$ cat src/rtl/utf_pkg.sv
// rtl/utf_pkg.sv - shared constants, state type and helpers for the UTF stream encoder
// Contents: mode codes, code-point limits, FSM state enum, byte vector type, utf8_len().
package utf_pkg;

   localparam logic [1:0] UTF8    = 2'b00;
   localparam logic [1:0] UTF16LE = 2'b01;
   localparam logic [1:0] UTF16BE = 2'b10;

   localparam logic [31:0] CP_REPL = 32'h0000_FFFD;
   localparam logic [31:0] CP_MAX  = 32'h0010_FFFF;
   localparam logic [31:0] SURR_LO = 32'h0000_D800;
   localparam logic [31:0] SURR_HI = 32'h0000_DFFF;

   typedef enum logic {IDLE, EMIT} state_t;

   // Element [0] is the first byte on the wire.
   typedef logic [5:0][7:0] byte_vec_t;

   function automatic logic [2:0] utf8_len(input logic [31:0] c);
      if (c < 32'h0000_0080)      return 3'd1;
      else if (c < 32'h0000_0800) return 3'd2;
      else if (c < 32'h0001_0000) return 3'd3;
      else if (c < 32'h0020_0000) return 3'd4;
      else if (c < 32'h0400_0000) return 3'd5;
      else                        return 3'd6;
   endfunction

endpackage

$ cat src/rtl/utf_stream_encoder_if.sv
// rtl/utf_stream_encoder_if.sv - code-point in / byte out handshake bundle
// Signals: mode, cp_valid/cp_ready/cp (code point stream), byte_valid/byte_ready/byte_data/byte_last
// (byte stream), err_invalid, err_count, busy (status). master = producer/sink side, slave = encoder.
interface utf_stream_encoder_if;
   logic [1:0]  mode;
   logic        cp_valid;
   logic        cp_ready;
   logic [31:0] cp;
   logic        byte_valid;
   logic        byte_ready;
   logic [7:0]  byte_data;
   logic        byte_last;
   logic        err_invalid;
   logic [15:0] err_count;
   logic        busy;

   modport master (
      output mode, cp_valid, cp, byte_ready,
      input  cp_ready, byte_valid, byte_data, byte_last, err_invalid, err_count, busy
   );

   modport slave (
      input  mode, cp_valid, cp, byte_ready,
      output cp_ready, byte_valid, byte_data, byte_last, err_invalid, err_count, busy
   );
endinterface

$ cat src/rtl/utf_cp_encode.sv
// rtl/utf_cp_encode.sv - combinational code point to UTF-8 / UTF-16LE / UTF-16BE byte encoder
// Ports: cp (code point), mode (encoding), invalid (cp not encodable), len (byte count 1..6),
// bytes (encoded bytes, [0] first). Invalid input yields the U+FFFD encoding in the same mode.
module utf_cp_encode
   import utf_pkg::*;
#(
   parameter bit CHK_RANGE = 1'b1
) (
   input  logic [31:0] cp,
   input  logic [1:0]  mode,
   output logic        invalid,
   output logic [2:0]  len,
   output byte_vec_t   bytes
);

   logic        is16;
   logic [31:0] ecp;
   logic [19:0] cpp;
   logic [15:0] hs;
   logic [15:0] ls;

   always_comb begin
      is16    = (mode == UTF16LE) || (mode == UTF16BE);
      invalid = cp[31] || ((cp >= SURR_LO) && (cp <= SURR_HI)) ||
                ((cp > CP_MAX) && (CHK_RANGE || is16));
      // Encode the replacement instead; the top decides whether to drop it.
      ecp     = invalid ? CP_REPL : cp;
      // Subtract 0x10000 only on the plane bits so the full 20-bit offset survives.
      cpp     = {ecp[20:16] - 5'd1, ecp[15:0]};
      hs      = {6'b110110, cpp[19:10]};
      ls      = {6'b110111, cpp[9:0]};
      bytes   = '0;
      len     = 3'd1;

      if (is16) begin
         if (ecp < 32'h0001_0000) begin
            len = 3'd2;
            if (mode == UTF16LE) bytes[1:0] = {ecp[15:8], ecp[7:0]};
            else                 bytes[1:0] = {ecp[7:0], ecp[15:8]};
         end else begin
            len = 3'd4;
            if (mode == UTF16LE) bytes[3:0] = {ls[15:8], ls[7:0], hs[15:8], hs[7:0]};
            else                 bytes[3:0] = {ls[7:0], ls[15:8], hs[7:0], hs[15:8]};
         end
      end else begin
         len = utf8_len(ecp);
         case (len)
            3'd1: bytes[0] = {1'b0, ecp[6:0]};
            3'd2: bytes[1:0] = {{2'b10, ecp[5:0]}, {3'b110, ecp[10:6]}};
            3'd3: bytes[2:0] = {{2'b10, ecp[5:0]}, {2'b10, ecp[11:6]}, {4'b1110, ecp[15:12]}};
            3'd4: bytes[3:0] = {{2'b10, ecp[5:0]}, {2'b10, ecp[11:6]}, {2'b10, ecp[17:12]},
                                {5'b11110, ecp[20:18]}};
            3'd5: bytes[4:0] = {{2'b10, ecp[5:0]}, {2'b10, ecp[11:6]}, {2'b10, ecp[17:12]},
                                {2'b10, ecp[23:18]}, {6'b111110, ecp[25:24]}};
            default: bytes = {{2'b10, ecp[5:0]}, {2'b10, ecp[11:6]}, {2'b10, ecp[17:12]},
                              {2'b10, ecp[23:18]}, {2'b10, ecp[29:24]}, {7'b1111110, ecp[30]}};
         endcase
      end
   end

endmodule

$ cat src/rtl/utf_stream_encoder.sv
// rtl/utf_stream_encoder.sv - streams one code point per handshake out as UTF-8/UTF-16 bytes
// Ports: clk (rising edge), rst (async, active-low), bus (slave side of utf_stream_encoder_if:
// code point stream in, byte stream out, error pulse/counter and busy status).
module utf_stream_encoder
   import utf_pkg::*;
#(
   parameter bit REPLACE_INVALID = 1'b1,
   parameter bit CHK_RANGE       = 1'b1
) (
   input  logic                   clk,
   input  logic                   rst,
   utf_stream_encoder_if.slave    bus
);

   state_t     state, state_nx;
   byte_vec_t  buf_q;
   logic [2:0] len_q;
   logic [2:0] idx_q;

   logic       enc_invalid;
   logic [2:0] enc_len;
   byte_vec_t  enc_bytes;

   logic       last;
   logic       accept;
   logic       drop;
   logic       xfer;

   utf_cp_encode #(.CHK_RANGE(CHK_RANGE)) u_encode (
      .cp      (bus.cp),
      .mode    (bus.mode),
      .invalid (enc_invalid),
      .len     (enc_len),
      .bytes   (enc_bytes)
   );

   always_comb begin
      last          = (state == EMIT) && (idx_q == len_q - 3'd1);
      xfer          = (state == EMIT) && bus.byte_ready;
      // Taking the next code point on the final byte's handshake keeps the output gap-free.
      bus.cp_ready  = rst && ((state == IDLE) || (xfer && last));
      accept        = bus.cp_valid && bus.cp_ready;
      drop          = enc_invalid && !REPLACE_INVALID;
      bus.byte_valid = (state == EMIT);
      bus.byte_data  = (state == EMIT) ? buf_q[idx_q] : 8'h00;
      bus.byte_last  = last;
      bus.busy       = (state == EMIT);

      state_nx = state;
      if (accept && !drop)  state_nx = EMIT;
      else if (xfer && last) state_nx = IDLE;
   end

   always_ff @(posedge clk or negedge rst) begin
      if (!rst) begin
         state           <= IDLE;
         buf_q           <= '0;
         len_q           <= 3'd0;
         idx_q           <= 3'd0;
         bus.err_invalid <= 1'b0;
         bus.err_count   <= 16'h0000;
      end else begin
         state           <= state_nx;
         bus.err_invalid <= accept && enc_invalid;
         if (accept && enc_invalid && (bus.err_count != 16'hFFFF))
            bus.err_count <= bus.err_count + 16'd1;

         if (accept && !drop) begin
            buf_q <= enc_bytes;
            len_q <= enc_len;
            idx_q <= 3'd0;
         end else if (xfer && !last) begin
            idx_q <= idx_q + 3'd1;
         end
      end
   end

endmodule

$ cat src/flat_wrapper.sv
// flat-port wrapper written by rule: the top's interface ports become plain ports
module utf_stream_encoder_flat import utf_pkg::*;
#(
   parameter bit REPLACE_INVALID = 1'b1,
   parameter bit CHK_RANGE       = 1'b1
)
  (clk, rst, bus_mode, bus_cp_valid, bus_cp, bus_byte_ready, bus_cp_ready, bus_byte_valid, bus_byte_data, bus_byte_last, bus_err_invalid, bus_err_count, bus_busy);
  utf_stream_encoder_if bus_i ();
  input  logic clk;
  input  logic rst;
  input wire logic [$bits(bus_i.mode)-1:0] bus_mode;
  input wire logic [$bits(bus_i.cp_valid)-1:0] bus_cp_valid;
  input wire logic [$bits(bus_i.cp)-1:0] bus_cp;
  input wire logic [$bits(bus_i.byte_ready)-1:0] bus_byte_ready;
  output wire logic [$bits(bus_i.cp_ready)-1:0] bus_cp_ready;
  output wire logic [$bits(bus_i.byte_valid)-1:0] bus_byte_valid;
  output wire logic [$bits(bus_i.byte_data)-1:0] bus_byte_data;
  output wire logic [$bits(bus_i.byte_last)-1:0] bus_byte_last;
  output wire logic [$bits(bus_i.err_invalid)-1:0] bus_err_invalid;
  output wire logic [$bits(bus_i.err_count)-1:0] bus_err_count;
  output wire logic [$bits(bus_i.busy)-1:0] bus_busy;
  assign bus_i.mode = bus_mode;
  assign bus_i.cp_valid = bus_cp_valid;
  assign bus_i.cp = bus_cp;
  assign bus_i.byte_ready = bus_byte_ready;
  assign bus_cp_ready = bus_i.cp_ready;
  assign bus_byte_valid = bus_i.byte_valid;
  assign bus_byte_data = bus_i.byte_data;
  assign bus_byte_last = bus_i.byte_last;
  assign bus_err_invalid = bus_i.err_invalid;
  assign bus_err_count = bus_i.err_count;
  assign bus_busy = bus_i.busy;
  utf_stream_encoder #(.REPLACE_INVALID(REPLACE_INVALID), .CHK_RANGE(CHK_RANGE)) u_core (.clk(clk), .rst(rst), .bus(bus_i));
endmodule
$ cat config.mk
export PLATFORM = asap7
export DESIGN_NAME = utf_stream_encoder_flat
export DESIGN_NICKNAME = d
export VERILOG_FILES = /design/src/rtl/utf_pkg.sv /design/src/rtl/utf_stream_encoder_if.sv /design/src/rtl/utf_cp_encode.sv /design/src/rtl/utf_stream_encoder.sv /design/src/flat_wrapper.sv
export SDC_FILE = /design/constraint.sdc
export NUM_CORES = 1
export LEC_CHECK = 0
export BUFFER_PORTS_ARGS = -buffer_cell BUFx2_ASAP7_75t_R
export CORE_UTILIZATION = 50
export CORNER = BC
export DETAILED_ROUTE_END_ITERATION = 7
export GPL_TIMING_DRIVEN = 0
export MAX_ROUTING_LAYER = M5
export PLACE_DENSITY = 0.82
export SLEW_MARGIN = 0
export SYNTH_ARGS = -nofsm -noshare
export SYNTH_HDL_FRONTEND = slang
export SYNTH_SLANG_ARGS = --single-unit
$ cat constraint.sdc
# times in ps, capacitances in fF
create_clock -name clk -period 280 [get_ports clk]
set_input_delay 28 -clock clk [delete_from_list [all_inputs] [get_ports clk]]
set_output_delay 28 -clock clk [all_outputs]
set_load 1 [all_outputs]
==> out/results.txt, run 1 <==
Post-Synthesis Cells = 487
Area Overhead vs Synth = 16.4%
Cell area after synthesis = 63.0 um2
Count leader, synth = DFFASRHQNx1
Total grt overflow = 0
DRT Pass-1 Iters = 4
Antenna cells = 0
Placed Area = 72.6 um2
Row cnt = 41
Ranking of synthesized cells by area = DFFASRHQNx1 34%, OA211x2 6.5%, AO21x1 5.3%
Pleak = 0.0403 uW
Final instance area = 73.4 um2
CTS tree = built
Post-synth ARST share = 100%
Post-synth top area share = 33.7%
#FFs+latches synth = 56
PortBufs = 65
Hold Vio Cnt, Final = 0
Share of cells above drive strength 1 = 37.1%
DR vias = 5351
Clock skew = 3.38 ps
Worst Setup Path Type = reg -> reg
DRC = 0
Req. time, crit path = 311 ps
Vias per inst = 7.68
Hold-fix buffers at CTS = 0
1st-iter DRT viols = 169
Rel. slew slack = 33.8%
Syn Area/Cell = 0.129 um2
Power, Total = 1270 uW
Num CTS Buffers = 5
Worst Path Arrival = 298 ps
First-pass GRT wire length = 2.43 mm
Place WS = -5.77 ps
Critical path endpoint category = register
Slew Limit Fails = 0
Global placement routability congestion = 0.698
Post-DP HPWL = 1.19 mm
Core Box Area = 124 um2
HP Class = in -> async
Die Height = 13.2 um
Max Fclk = 3750 MHz
Fin crit share = 95.4%
Worst R2R Start = u_core.idx_q[1]
Die width = 13.2 um
Post-synth top flop = DFFASRHQNx1
Num ports = 67
Pin count of the biggest net entering global routing = 59
Final worst slack = 13.0 ps
Vias in the first global route = 4908
Worst vdd ir = 11900 uV
Nets = 654
Routed wire length per instance = 2.19 um
Clk root buf = BUFx4
Clk buf depth = 2
Setup violators final = 0
YS warnings = 1
Max-cap violations = 0
RSZ-0062 raised after global routing = no
Post-DRT Antenna Nets = 0
Worst Setup SP = u_core.idx_q[1]
CP Max Fanout = 10
Netlist cell types = 40
Synth cell count leaders = 56 x DFFASRHQNx1, 54 x INVx1, 38 x AO21x1
Starting Density = 50.9%
H-Tree Depth = 2
Min Clock Period, post-route = 267 ps
Clk slew on worst S/H paths = 22 ps
Die area = 175 um2
Power Dens Cells = 17300 nW/um2
Post-synth top area cell = DFFASRHQNx1
Fin util = 59.3%
Post-synthesis sequential area ratio = 33.7%
Worst setup SP type = register
Status = finished clean
GRT Overall Usage = 13.8%
Fill cells = 685
Final WL = 1.53 mm
Worst Tran Pin Value = 212 ps
Clock Latency Late Sink = 45 ps
CTS Sinks = 56
==> area by class of cell <==
| cell class | count | area (um2) | share of cell area, % |
|---|---|---|---|
| repair buffers | 67 | 4.91 | 6.70 |
| clock inverters | 1 | 0.0729 | 0.0994 |
| multi-input cells | 346 | 37.0 | 50.5 |
| well taps | 82 | 2.39 | 3.26 |
| flip-flops and latches | 56 | 21.2 | 28.9 |
| inverters | 54 | 2.36 | 3.22 |
| tie cells | 56 | 2.45 | 3.34 |
| clock buffers | 5 | 0.510 | 0.696 |
| plain buffers | 30 | 2.41 | 3.28 |
==> timing repair <==
item | 4_1_cts | 5_1_grt
setup endpoints to repair | 5 | 7
gates resized for setup | 1 | 2
pin swaps | 0 | 1
gates cloned | 0 | 0
setup buffers | 0 | 2
==> logic make-up after synthesis <==
logic type	after synthesis	share of synthesized area, %
other	1	0.0694
AOI/OAI and AO/OA	158	28.8
and+or+nand+nor	170	25.2
buffers and inverters	84	7.56
DFF	56	33.7
xor gates and xnor gates	18	4.70
==> where the power goes <==
group	internal, uW	switching [uW]
Sequential	396	78.8
Combinational	348	314
Clock	45.4	89.8
Total	789	483
==> placed cells by master, fill, tap and decap left out, types with 2 or more instances in the layout <==
master / n
NOR2x1: 11
XNOR2x1: 5
AOI21x1: 6
OR4x1: 19
OR3x1: 34
OAI21x1: 7
BUFx6f: 2
TIEHIx1: 56
AO21x1: 37
AND3x1: 14
INVx1: 54
AO222x2: 2
XNOR2x2: 11
NAND3x1: 2
OR2x2: 18
OA211x2: 35
AO32x1: 9
AND4x1: 4
OAI22x1: 3
BUFx4: 5
AO22x1: 9
OA21x2: 28
AO221x1: 13
XOR2x2: 2
AOI22x1: 2
NOR3x1: 3
AND2x2: 20
BUFx2: 90
BUFx3: 4
NAND2x1: 35
DFFASRHQNx1: 56
OR5x1: 6
==> layer usage <==
layer  wire length (um)  vias to the layer above  share of wire [%]  GRT usage, %
M1                    -                     1953                  -             -
M5                   38                        0                2.5          2.38
M3                  731                      499                 48          20.7
M6                    0                        0                  0             -
M4                  211                       43                 14          2.61
M2                  545                     2856                 36          26.2
M7                    0                        -                  0             -
==> worst paths after layout <==
path / end / slack [ps] / cells after the start
worst max-delay path: u_core.bus.err_count[9] / 13 / 9
worst min-delay path: u_core.buf_q[16] / 10 / 1
worst max register to register: u_core.bus.err_count[9] / 13 / 9
worst min register to register: u_core.buf_q[11] / 40 / 1
max in group asynchronous: u_core.bus.err_count[13] / 220 / 1
min in group clk: u_core.buf_q[12] / 15 / 3
==> worst max-delay path: stages, from the launching register on <==
cell         delay, ps
DFFASRHQNx1         41
BUFx3               17
XOR2x2              21
OR3x1               25
AO221x2             32
AO21x2              25
OR3x2               29
BUFx6f              19
OR3x1               22
XNOR2x2             21
==> state kept, by name, indices dropped and copies added, names as in the netlist <==
| signal | cells |
|---|---|
| u_core.bus.err_count | 16 |
| u_core.bus.busy | 1 |
| u_core.len_q | 3 |
| u_core.buf_q | 32 |
| u_core.bus.err_invalid | 1 |
| u_core.idx_q | 3 |
==> per-stage QoR <==
| stage | setup TNS, ps | hold slack, ps | cells |
|---|---|---|---|
| floorplan | 0 | 11.1 | 542 |
| global placement | -13.8 | 39.2 | 689 |
| detailed placement | -49.5 | 39.6 | 689 |
| CTS | 0 | 13.5 | 695 |
| global route | 0 | 12.4 | 697 |
| finish | 0 | 9.72 | 697 |
Power figures use the tool's default switching activity.
==> inputs of run 2 (changes only) <==
SETUP_SLACK_MARGIN = 20.0   (was unset)
==> run 2 against run 1 <==
Effect of this change:
- die area stayed put
- register-to-register slack better by 7 ps
- via count is 1.9% higher
- critical endpoint unchanged
- non-clock buffer count is 13 higher
- highest routed layer unchanged
- flip-flop and latch count stayed put
- clock power is 19% higher
==> out/results.txt, run 2 (synthesis gave the netlist of run 1 again) <==
DRC = 0
Nets = 667
Commonest cells after routing, fill and taps aside = 88 x BUFx2, 56 x DFFASRHQNx1, 56 x TIEHIx1
Starting Density = 50.9%
DR vias = 5452
Clk slew on worst S/H paths = 22 ps
Antenna cells = 0
Routed wire length per instance = 2.19 um
DRT Pass-1 Iters = 6
Hold-fix buffers at CTS = 0
Worst Tran Pin Value = 204 ps
First-pass GRT wire length = 2.41 mm
Setup violators final = 0
Post-DP HPWL = 1.19 mm
1st-iter DRT viols = 183
Hold Vio Cnt, Final = 0
Die area = 175 um2
Top Registers = u_core.buf_q (32), u_core.bus.err_count (16)
Global placement routability congestion = 0.638
CP Max Fanout = 5
Total grt overflow = 0
HP Class = in -> reg
Vias in the first global route = 4823
Final worst slack = 19.8 ps
Clock Latency Late Sink = 44 ps
Clock skew = 2.73 ps
Worst Path Arrival = 293 ps
Num CTS Buffers = 5
Worst Setup Path Type = reg -> reg
Status = finished clean
Buf/Inv on CP = 2
Top reg by flops = u_core.buf_q
Critical path endpoint category = register
Pin count of the biggest net entering global routing = 59
Post-DRT Antenna Nets = 0
Slowest cell on crit path = DFFASRHQNx1
Share of cells above drive strength 1 = 38.9%
Fin crit share = 92.9%
Core Box Area = 124 um2
TNS Setup = 0 ps
Crit path cell chain = BUFx6f, XOR2x2, OR3x1, AO221x2, AO21x2, OR3x2, BUFx6f, OR3x1, XNOR2x2
Pleak = 0.0425 uW
Clk buf depth = 2
Worst vdd ir = 11200 uV
CP top delay family = simple AND/OR/NAND/NOR gates
Die Height = 13.2 um
Max FFs per register = 32
Num ports = 67
Place WS = -1.99 ps
Most common cell after layout, fill and taps aside = BUFx2
Rel. slew slack = 36.3%
Crit path largest cell delay = 45 ps
Power Dens Cells = 17800 nW/um2
Row cnt = 41
Min Clock Period, post-route = 260 ps
Die width = 13.2 um
Max-cap violations = 0
Vias per inst = 7.66
Final WL = 1.56 mm
GRT Overall Usage = 13.7%
Max Fclk = 3840 MHz
Worst setup SP type = register
Clk root buf = BUFx4
CTS tree = built
Slew Limit Fails = 0
Req. time, crit path = 313 ps
Area Overhead vs Synth = 19.1%
PortBufs = 65
CTS Sinks = 56
H-Tree Depth = 2
RSZ-0062 raised after global routing = yes
run 2: changes by cell type in the layout (fill, tap and decap cells not counted), sizes merged:
cell,delta
BUF,+15
run 2: final timing paths:
check | startpoint | slack [ps] | to | cells past startpoint
max in group asynchronous | rst | 219 | u_core.buf_q[16] | 1
setup reg to reg | u_core.idx_q[1] | 20 | u_core.bus.err_count[9] | 9
setup / recovery | u_core.idx_q[1] | 20 | u_core.bus.err_count[9] | 9
hold / removal | bus_cp[16] | 13 | u_core.buf_q[12] | 3
hold reg to reg | u_core.buf_q[4] | 40 | u_core.buf_q[4] | 1
min in group asynchronous | rst | 14 | u_core.bus.err_count[4] | 1
run 2: area by class of cell:
type | count | area [um2]
buffer | 30 | 2.54
clock buffer | 7 | 0.758
clock inverter | 1 | 0.0875
fill | 686 | 48.7
inverter | 54 | 2.39
multi-input combinational | 346 | 37.0
sequential | 56 | 21.2
tap | 82 | 2.39
tie | 56 | 2.45
timing repair buffer | 80 | 6.17
run 2: routing by layer:
metal | vias to the layer above | global-route usage [%] | wire length (um)
M4 | 48 | 2.09 | 224
M7 | - | - | 0
M1 | 1982 | - | -
M6 | 0 | - | 0
M2 | 2876 | 26.0 | 538
M5 | 0 | 1.93 | 32
M3 | 546 | 21.1 | 760
run 2: repair_timing:
action	4_1_cts	5_1_grt
pin swaps	9	9
setup buffers	10	4
setup endpoints to repair	22	24
cloned	1	0
gates resized for setup	5	7
run 2: worst min-delay path: stages:
cell	delay [ps]
BUFx4f	13
AO21x1	16
AO22x1	14
run 2: per-stage QoR:
stage               utilization (%)  hold slack (ps)  total power, uW  std cells  instance area (um2)
floorplan                         -             11.1              982        542                 65.4
global placement               58.7             39.4             1130        689                 72.6
detailed placement             58.7             39.3             1140        689                 72.6
CTS                            60.2             12.1             1330        708                 74.5
global route                   60.6             11.7             1390        712                 75.0
finish                         60.6             13.4             1340        712                 75.0
run 2: where the power goes:
part | switching [uW] | internal, uW | leakage (uW) | total, uW
combinational | 331 | 378 | 0.0354 | 709
clock | 94.7 | 66.2 | 0.000641 | 161
sequential | 71.4 | 396 | 0.00644 | 468
total | 497 | 840 | 0.0425 | 1340
